<file path="src/rtl/mod_mem_store_buffer.sv">
// Posted store buffer: derives byte-enables, queues stores in a FIFO and
// drains them in order over a req/gnt handshake; flags word-level load hits.

`ifndef XLEN
`define XLEN 32
`endif
`ifndef FUNCT3_WIDTH
`define FUNCT3_WIDTH 3
`endif
`ifndef FUNCT3_SB
`define FUNCT3_SB 3'b000
`endif
`ifndef FUNCT3_SH
`define FUNCT3_SH 3'b001
`endif
`ifndef FUNCT3_SW
`define FUNCT3_SW 3'b010
`endif

module mod_mem_store_buffer #(
  parameter int unsigned DEPTH = 4
) (
  input  logic                     clk_i,
  input  logic                     rst_i,
  input  logic                     st_valid_i,
  output logic                     st_ready_o,
  input  logic [`FUNCT3_WIDTH-1:0] st_funct3_i,
  input  logic [`XLEN-1:0]         st_addr_i,
  input  logic [`XLEN-1:0]         st_data_i,
  output logic                     mem_req_o,
  input  logic                     mem_gnt_i,
  output logic [`XLEN-1:0]         mem_addr_o,
  output logic [`XLEN-1:0]         mem_wdata_o,
  output logic [3:0]               mem_be_o,
  input  logic [`XLEN-1:0]         ld_check_addr_i,
  output logic                     ld_conflict_o,
  output logic                     empty_o
);

  localparam int unsigned XW = `XLEN;
  localparam int unsigned AW = $clog2(DEPTH);
  localparam int unsigned PW = AW + 1;

  typedef struct packed {
    logic [XW-1:0] addr;
    logic [XW-1:0] data;
    logic [3:0]    be;
  } entry_t;

  entry_t        entry_q [DEPTH];
  entry_t        entry_d [DEPTH];
  logic [PW-1:0] head_q, head_d;
  logic [PW-1:0] tail_q, tail_d;
  logic [PW-1:0] count;
  logic          full;
  logic          empty;
  logic [3:0]    be_c;
  logic          f3_ok_c;
  logic          enq;
  logic          deq;
  entry_t        new_entry;
  logic          unused_ld_lsb;

  // Occupancy from pointers: extra MSB separates full from empty
  assign count = tail_q - head_q;
  assign empty = (head_q == tail_q);
  assign full  = (head_q[AW-1:0] == tail_q[AW-1:0]) && (head_q[AW] != tail_q[AW]);

  assign st_ready_o  = !full;
  assign mem_req_o   = !empty;
  assign empty_o     = empty;
  assign mem_addr_o  = entry_q[head_q[AW-1:0]].addr;
  assign mem_wdata_o = entry_q[head_q[AW-1:0]].data;
  assign mem_be_o    = entry_q[head_q[AW-1:0]].be;

  // Word-granular match only; the byte offset of the load is irrelevant
  assign unused_ld_lsb = ^ld_check_addr_i[1:0];

  // Byte-enable derivation from store width and byte offset
  always_comb begin
    be_c    = 4'b0000;
    f3_ok_c = 1'b1;
    case (st_funct3_i)
      `FUNCT3_SB: be_c = 4'b0001 << st_addr_i[1:0];
      `FUNCT3_SH: be_c = (st_addr_i[1:0] == 2'b00) ? 4'b0011 : 4'b1100;
      `FUNCT3_SW: be_c = 4'b1111;
      default:    f3_ok_c = 1'b0;
    endcase
  end

  assign enq = st_valid_i && st_ready_o && f3_ok_c;
  assign deq = mem_req_o && mem_gnt_i;

  // Next-state: write tail entry on enqueue, advance head on retire
  always_comb begin
    head_d = head_q;
    tail_d = tail_q;
    for (int i = 0; i < DEPTH; i++) begin
      entry_d[i] = entry_q[i];
    end
    new_entry.addr = {st_addr_i[XW-1:2], 2'b00};
    new_entry.data = st_data_i;
    new_entry.be   = be_c;
    if (enq) begin
      entry_d[tail_q[AW-1:0]] = new_entry;
      tail_d = tail_q + PW'(1);
    end
    if (deq) begin
      head_d = head_q + PW'(1);
    end
  end

  // Pointer and storage registers; reset discards and clears all entries
  always_ff @(posedge clk_i or posedge rst_i) begin
    if (rst_i) begin
      head_q <= '0;
      tail_q <= '0;
      for (int i = 0; i < DEPTH; i++) begin
        entry_q[i] <= '0;
      end
    end else begin
      head_q <= head_d;
      tail_q <= tail_d;
      for (int i = 0; i < DEPTH; i++) begin
        entry_q[i] <= entry_d[i];
      end
    end
  end

  // Load hazard: any occupied slot (including the retiring head) on the same word
  always_comb begin
    logic [AW-1:0] rel;
    ld_conflict_o = 1'b0;
    rel = '0;
    for (int i = 0; i < DEPTH; i++) begin
      rel = AW'(AW'(i) - head_q[AW-1:0]);
      if ((PW'(rel) < count) && (entry_q[i].addr[XW-1:2] == ld_check_addr_i[XW-1:2])) begin
        ld_conflict_o = 1'b1;
      end
    end
  end

endmodule

</file>
<file path="config.mk">
export PLATFORM = asap7
export DESIGN_NAME = mod_mem_store_buffer
export DESIGN_NICKNAME = d
export VERILOG_FILES = /design/src/rtl/mod_mem_store_buffer.sv
export SDC_FILE = /design/constraint.sdc
export NUM_CORES = 1
export LEC_CHECK = 0
export BUFFER_PORTS_ARGS = -buffer_cell BUFx2_ASAP7_75t_R
export CORE_MARGIN = 2
export CORE_UTILIZATION = 54
export CORNER = BC
export DETAILED_ROUTE_END_ITERATION = 8
export PLACE_DENSITY = 0.78
export SLEW_MARGIN = 30
export SYNTH_ARGS = -nofsm -noshare
export SYNTH_HDL_FRONTEND = slang
export SYNTH_SLANG_ARGS = --single-unit
</file>
<file path="constraint.sdc">
# times in ps, capacitances in fF
create_clock -name clk_i -period 583 [get_ports clk_i]
set_input_delay 58.3 -clock clk_i [delete_from_list [all_inputs] [get_ports clk_i]]
set_output_delay 58.3 -clock clk_i [all_outputs]
set_load 0.5 [all_outputs]
</file>
==> out/metrics.csv, run 1 <==
metric;value;unit
vias_per_cell;7.29;
max_cap_violations;0;
htree_levels;2;
end_kind;primary output;
startpoint;head_q[0];
holdWs;5.44;ps
root_buffer;BUFx4;
chipHeight;24.6;um
worst_pin_slew;222;ps
power_density;17400;nW/um^2
multiInputGateArea;112;sq um
syn_area_per_cell;0.149;sq um
fill_cells;2154;
yosysTopAreaCellShare;44.8;%
fin_crit;446;ps
synth_seq_cells;270;
cp-start-kind;flop;
detail-route-antenna-nets;0;
clock_path_buffers;3;
synth_flop_cell;DFFASRHQNx1;
dr.pass1.iters;4;
critPathMostFrequentCell;BUFx3;
synthTopCellsByArea;DFFASRHQNx1 45%, NAND2x1 13%, OA21x2 12%, XOR2x2 8.1%, OAI21x1 3.5%;
wl_m3;2590;um
crit_buf_inv;4;
crit_chain;BUFx3, INVx1, BUFx3, AO22x1, AO21x1, AND5x1, OR4x1, BUFx2;
first_global_vias;14100;
peakVddDrop;0.00640;V
critPathArrivalTime;388;ps
criticalPathCategory;reg -> out;
rsz0062_at_grt;false;
r2r-end;entry_q[120];
clk_latency;72;ps
synth_top_area_cell;DFFASRHQNx1;
ff_latch_area;102;sq um
comb_power_share;50.7;%
power_frac_clock;14.5;%
swShare;34.0;%
diodes;0;
dp_hpwl;3500;um
m2_length;1780;um
fin_skew;5.04;ps
seq_area_frac_synth;44.8;%
clk_pin_slew;12;ps
place_ws;213;ps
rows;75;
syn_to_final_growth;14.8;%
p_switching;1.55;mW
numPortBuffers;170;
initial_core_util;55.1;%
grt_overflow;0;
post-cts-setup-buffers;0;
crit_cells;8;
io-pin-count;175;
ys_warn_count;1;
synthCells;1536;
final_cell_mix;336 x NAND2x1, 270 x DFFASRHQNx1, 270 x TIEHIx1, 267 x OA21x2, 230 x BUFx2;
postCtsHoldBufs;16;
hold_path_depth;2;
critical_path.top_delay_family;buffers and inverters;
cpMaxStageDelayCell;DFFASRHQNx1;
async_reset_ff_share;100;%
die_area;604;sq um
worst_r2r_path_depth;6;
final_max_slew_viol_count;0;
crit_fanout;38;
finalSetupViolations;0;
crit_required;525;ps
final_common_cell;NAND2x1;
hold_path.class;in -> reg;
ys_types;34;
avgRoutedWirePerCell;2.46;um
tns;0;ps
cts_tree;done;
drt_iter0_drc;274;
vias;15600;
die_w;24.6;um
r2r_setup_slack;196;ps
seq_power_share;34.9;%
cpPeakStageDelay;90;ps
cts_num_sinks;270;
slew_headroom;30.7;%
cts_buffers;34;
drt_wl_total;5270;um
synth_area;228;sq um
route.detailed.drc;0;
worst_slack;137;ps
drive_gt1_share;41.9;%
cts_resized;0;
fmax;2240;MHz
timing.final.crit_share;76.6;%
grt_pass1_wl;7990;um
endpoint;ld_conflict_o;
fin_util;63.3;%
p_int;3.01;mW
core_area;414;sq um
grt_usage;10.2;%
reg2reg_from;head_q[0];
power.leakage;142;nW
wl_m4;645;um
run_status;finished clean;
hold_viol_final;0;
gp_congestion;0.577;
final_nets;2071;
grt_max_degree;133;
-- area by class of cell --
class	count	area share, %
clock buffer	59	3.54
clock inverter	2	0.0611
tap	150	1.67
multi-input combinational	1072	42.8
inverter	79	1.33
timing repair buffer	239	7.08
tie	272	4.54
sequential	270	39.0
-- cell families (layout without fill, tap and decap cells) --
group	Yosys count	count (layout)	synth area share, %
xor+xnor	123	123	8.65
buf+inv	192	379	6.10
simple gates	466	466	18.2
flops	270	270	44.8
other cells	2	272	0.0383
compound gates	483	483	22.2
-- power groups by stage --
stage | clock, mW | combinational [mW] | sequential [mW]
2_1_floorplan | 0 | 1.94 | 1.57
3_3_place_gp | 0 | 2.28 | 1.60
3_5_place_dp | 0 | 2.29 | 1.60
4_1_cts | 0.666 | 2.31 | 1.59
5_1_grt | 0.690 | 2.42 | 1.61
6_report | 0.660 | 2.31 | 1.59
-- sequential cells by signal, summed over array words and instances, names as in the netlist --
register,flops
head_q,3
tail_q,3
entry_q,264
-- synthesized netlist by cell type (5+ instances only) --
cell and number:
AND4x1 26, AND5x1 10, AO21x1 69, BUFx12f 8, BUFx2 63, BUFx3 39, DFFASRHQNx1 270, INVx1 79
NAND2x1 336, NOR2x1 5, OA211x2 67, OA21x2 267, OAI21x1 68, OR2x2 67, OR3x1 6, OR4x1 5
XNOR2x2 6, XOR2x2 115
-- how the worst min path moves through the flow --
| stage | startpoint | endpoint | slack, ps |
|---|---|---|---|
| final | st_addr_i[17] | entry_q[121] | 5 |
| after CTS | st_addr_i[28] | entry_q[132] | 0.03 |
| after detailed placement | entry_q[82] | entry_q[82] | 47 |
| after global placement | entry_q[76] | entry_q[76] | 47 |
| after global routing | st_addr_i[5] | entry_q[41] | 0.009 |
| after floorplan | entry_q[69] | entry_q[69] | 46 |
-- per-stage QoR --
step | power, mW | instances | area [sq um]
detailed placement | 3.90 | 2031 | 249
global route | 4.72 | 2143 | 262
finish | 4.56 | 2143 | 262
global placement | 3.87 | 2031 | 249
floorplan | 3.51 | 1806 | 240
CTS | 4.57 | 2108 | 260
-- metal layers --
metal  vias up  track usage (%)  share of wire (%)
M7           -                0                  0
M6           0                0                  0
M5           0             3.48                4.8
M4         177             3.72                 12
M3        1039             20.5                 49
M2        8717             22.4                 34
M1        5693                -                  -
Note: power is estimated with default switching activity, not from simulation.
==> run 2, diff against run 1 <==
==> constraint.sdc (replaced) <==
# times in ps, capacitances in fF
create_clock -name clk_i -period 361 [get_ports clk_i]
set_input_delay 36.1 -clock clk_i [delete_from_list [all_inputs] [get_ports clk_i]]
set_output_delay 36.1 -clock clk_i [all_outputs]
set_load 0.5 [all_outputs]
==> run 2 against run 1 <==
Net effect: the run now ends with slew limit, setup timing unresolved; cell count rose by 3.9%; critical path type unchanged; critical endpoint is now mem_addr_o[31]; global-route usage up 0.14 points; clock power is 44% higher; worst setup slack got worse by 200 ps; power grew 60%; combinational power increased by 64%; via count is 3.3% higher.
==> out/metrics.csv, run 2 (synthesis gave the netlist of run 1 again) <==
metric;value;unit
run_status;complete, but fails checks;
violations;slew limit, setup timing;
top_regs;entry_q (264), head_q (3), tail_q (3);
grt_pass1_wl;8150;um
vias;16100;
p_switching;2.51;mW
io-pin-count;175;
htree_levels;2;
final_nets;2161;
max_cap_violations;0;
drive_gt1_share;44.2;%
core_area;414;sq um
hp-start;st_data_i[18];
grt_usage;10.4;%
p_int;4.80;mW
final_max_slew_viol_count;84;
reg2reg_from;tail_q[0];
worst_r2r_path_depth;7;
gp_congestion;0.581;
dr.pass1.iters;4;
worst_slack;-64.6;ps
fin_skew;4.66;ps
crit_required;325;ps
timing.final.crit_share;118;%
criticalPathCategory;reg -> out;
syn_to_final_growth;17.4;%
place_ws;83.0;ps
swShare;34.3;%
cts_buffers;34;
multiInputGateArea;112;sq um
dp.cells;2038;
final_cells;2227;
drt_iter0_drc;344;
hold_path.class;in -> reg;
chipHeight;24.6;um
crit_buf_inv;2;
die_area;604;sq um
fill_cells;2146;
slew_headroom;-15.5;%
comb_power_share;51.9;%
cpPeakStageDelay;74;ps
regMostFlops;entry_q;
grt_max_degree;158;
r2r-end;entry_q[194];
cpMaxStageDelayCell;OA211x2;
dp_hpwl;3530;um
initial_core_util;55.1;%
end_kind;primary output;
first_global_vias;14700;
worst_pin_slew;370;ps
drt_wl_total;5290;um
clock_path_buffers;3;
root_buffer;BUFx4;
hold_path_depth;4;
detail-route-antenna-nets;0;
fin_crit;426;ps
vias_per_cell;7.25;
rows;75;
avgRoutedWirePerCell;2.38;um
power_density;27200;nW/um^2
cts_tree;done;
cts_num_sinks;270;
fmax;2350;MHz
r2r_setup_slack;36;ps
power.leakage;147;nW
ff_latch_area;102;sq um
clk_pin_slew;12;ps
critPathArrivalTime;390;ps
peakVddDrop;0.0107;V
die_w;24.6;um
power_frac_clock;13.0;%
finalSetupViolations;33;
crit_fanout;157;
diodes;0;
critical_path.top_delay_family;compound AO/OA/AOI/OAI gates;
numPortBuffers;170;
grt_overflow;0;
hold_end;entry_q[158];
seq_power_share;35.1;%
route.detailed.drc;0;
final_cell_mix;336 x NAND2x1, 314 x BUFx2, 270 x DFFASRHQNx1, 270 x TIEHIx1, 267 x OA21x2;
largest_reg_flops;264;
clk_latency;71;ps
crit_chain;BUFx8, OA211x2, AO21x1, BUFx2;
hold_viol_final;0;
cp-start-kind;flop;
post-cts-setup-buffers;0;
final_common_cell;NAND2x1;
## run 2: cell type report
type                            count  share of cell area, %
Tap cell                          150                   1.63
Inverter                           79                   1.32
Sequential cell                   270                   38.2
Multi-Input combinational cell   1072                   41.8
Clock inverter                      1                 0.0272
Tie cell                          272                   4.44
Clock buffer                       54                   2.99
Timing Repair Buffer              329                   9.60
## run 2: stage by stage
step	util (%)	area [sq um]	hold slack [ps]	power, mW	TNS, ps
after global routing	64.7	268	0.00443	7.54	-685
after CTS	64.5	268	0.777	7.29	0
after floorplan	-	240	38.2	5.64	0
after detailed placement	60.3	250	46.6	6.30	0
final	64.7	268	5.93	7.30	-1286
after global placement	60.3	250	46.5	6.26	0
## run 2: power by group through the flow
stage / clock network, mW / registers, mW / logic [mW]
2_1_floorplan: 0 / 2.52 / 3.13
3_3_place_gp: 0 / 2.57 / 3.70
3_5_place_dp: 0 / 2.58 / 3.72
4_1_cts: 0.955 / 2.56 / 3.77
5_1_grt: 0.997 / 2.60 / 3.95
6_report: 0.948 / 2.56 / 3.79
## run 2: worst max path at each step
| stage | startpoint | to | slack, ps | cells after the start |
|---|---|---|---|---|
| finish | head_q[1] | mem_addr_o[31] | -65 | 4 |
| global route | head_q[1] | mem_addr_o[31] | -41 | 4 |
| CTS | head_q[1] | mem_wdata_o[9] | 5 | 6 |
| detailed placement | head_q[1] | mem_addr_o[25] | 83 | 6 |
| global placement | head_q[1] | mem_wdata_o[17] | 85 | 6 |
| floorplan | rst_i | entry_q[0] | 72 | 1 |
## run 2: tightest hold or removal path, stage by stage
cell and delay (ps):
BUFx2 11, BUFx2 12, BUFx2 15, OA21x2 17
## run 2: repair_timing
action	4_1_cts	5_1_grt
hold buffers	129	4
gates resized for setup	0	2
setup endpoints to repair	0	39
endpoints found under the hold margin	332	6
## run 2: routing by layer
layer  global-route usage (%)  wire (um)
M7                          0          0
M6                          0          0
M5                       3.36        238
M4                       2.85        623
M3                       21.0       2610
M2                       23.5       1820
==> run 3, diff against run 2 <==
--- a/config.mk
+++ b/config.mk
@@ -10,6 +10,7 @@
 export CORE_UTILIZATION = 54
 export CORNER = BC
 export DETAILED_ROUTE_END_ITERATION = 8
+export MAX_ROUTING_LAYER = M5
 export PLACE_DENSITY = 0.78
 export SLEW_MARGIN = 30
 export SYNTH_ARGS = -nofsm -noshare
==> run 3 against run 2 <==
Net effect: the flow now finishes without violations; first-iteration DRC count is 31% lower; largest cell class unchanged; register-to-register slack better by 13 ps; clock power is 2.5% higher; utilization is 2.1 points higher; sequential cell count stayed put.
==> out/metrics.csv, run 3 (synthesis gave the netlist of run 1 again) <==
metric;value;unit
run_status;finished clean;
ff_latch_area;102;sq um
htree_levels;1;
clk_latency;77;ps
vias_per_cell;7.10;
grt_max_degree;105;
power_density;27000;nW/um^2
post-cts-setup-buffers;0;
die_area;604;sq um
detail-route-antenna-nets;0;
hold_path.class;in -> async;
cts_tree;done;
cts_buffers;31;
dp.cells;2038;
first_global_vias;15500;
tns;0;ps
slew_headroom;40.2;%
numPortBuffers;170;
root_buffer;BUFx4;
finalPower;7.47;mW
grt_pass1_wl;8420;um
route.detailed.drc;0;
chipHeight;24.6;um
worst_pin_slew;191;ps
avgRoutedWirePerCell;2.31;um
fin_skew;4.39;ps
power.leakage;151;nW
fin_util;66.8;%
clock_path_buffers;3;
largest_reg_flops;264;
cp-start-kind;flop;
critPathArrivalTime;317;ps
grt_overflow;0;
io-pin-count;175;
fill_cells;2044;
worst_slack;7.75;ps
finalSetupViolations;0;
clk_pin_slew;12;ps
fin_crit;353;ps
end_kind;primary output;
syn_to_final_growth;21.2;%
die_w;24.6;um
regMostFlops;entry_q;
gp_congestion;0.624;
dp_hpwl;3550;um
drive_gt1_share;47.5;%
rsz0062_at_grt;false;
fmax;2830;MHz
drt_iter0_drc;236;
peakVddDrop;0.0140;V
drt_wl_total;5430;um
rows;75;
placed_area;250;sq um
vias;16700;
timing.final.crit_share;97.9;%
final_nets;2284;
multiInputGateArea;112;sq um
place_ws;85.6;ps
diodes;0;
crit_required;325;ps
dr.pass1.iters;4;
fin_area;277;sq um
crit_fanout;97;
top_regs;entry_q (264), head_q (3), tail_q (3);
final_max_slew_viol_count;0;
criticalPathCategory;reg -> out;
grt_usage;13.8;%
cts_num_sinks;270;
final_cells;2355;
final_common_cell;BUFx2;
final_cell_mix;445 x BUFx2, 336 x NAND2x1, 270 x DFFASRHQNx1, 270 x TIEHIx1, 267 x OA21x2;
hold_viol_final;0;
core_area;414;sq um
initial_core_util;55.1;%
holdWs;1.38;ps
max_cap_violations;0;
## run 3: power breakdown
group          switching, mW  internal, mW
Combinational           1.59          2.35
Sequential             0.573          1.99
Clock                  0.405         0.568
## run 3: critical path, cell delays in order, from the launching register on
cell,delay (ps)
DFFASRHQNx1,64
BUFx6f,36
OA211x2,54
AO21x1,17
BUFx2,14
## run 3: final timing paths
path | slack [ps] | to | cells after the start | from
worst min-delay path | 1 | entry_q[46] | 4 | rst_i
worst min register to register | 47 | entry_q[100] | 2 | entry_q[100]
max in group asynchronous | 257 | entry_q[5] | 5 | rst_i
worst max-delay path | 8 | mem_wdata_o[31] | 4 | head_q[1]
worst max register to register | 49 | entry_q[194] | 7 | tail_q[0]
min in group clk_i | 7 | tail_q[0] | 5 | st_valid_i
## run 3: routing by layer
metal / vias to the layer above / routed length [um] / GRT usage, %
M1: 6116 / - / -
M2: 9342 / 1820 / 23.6
M3: 1122 / 2750 / 22.4
M4: 152 / 624 / 2.69
M5: 0 / 240 / 2.81
M6: 0 / 0 / -
M7: - / 0 / -
## run 3: repair_timing
item,in CTS,in global routing
hold buffers,260,0
setup endpoints to repair,1,1
endpoints found under the hold margin,339,0
gates resized for setup,1,2
## run 3: cell type report
class                           count  share of cell area (%)
Clock buffer                       56                    2.97
Clock inverter                      1                  0.0263
Inverter                           79                    1.27
Multi-Input combinational cell   1072                    40.5
Sequential cell                   270                    37.0
Tap cell                          150                    1.58
Tie cell                          272                    4.30
Timing Repair Buffer              455                    12.4
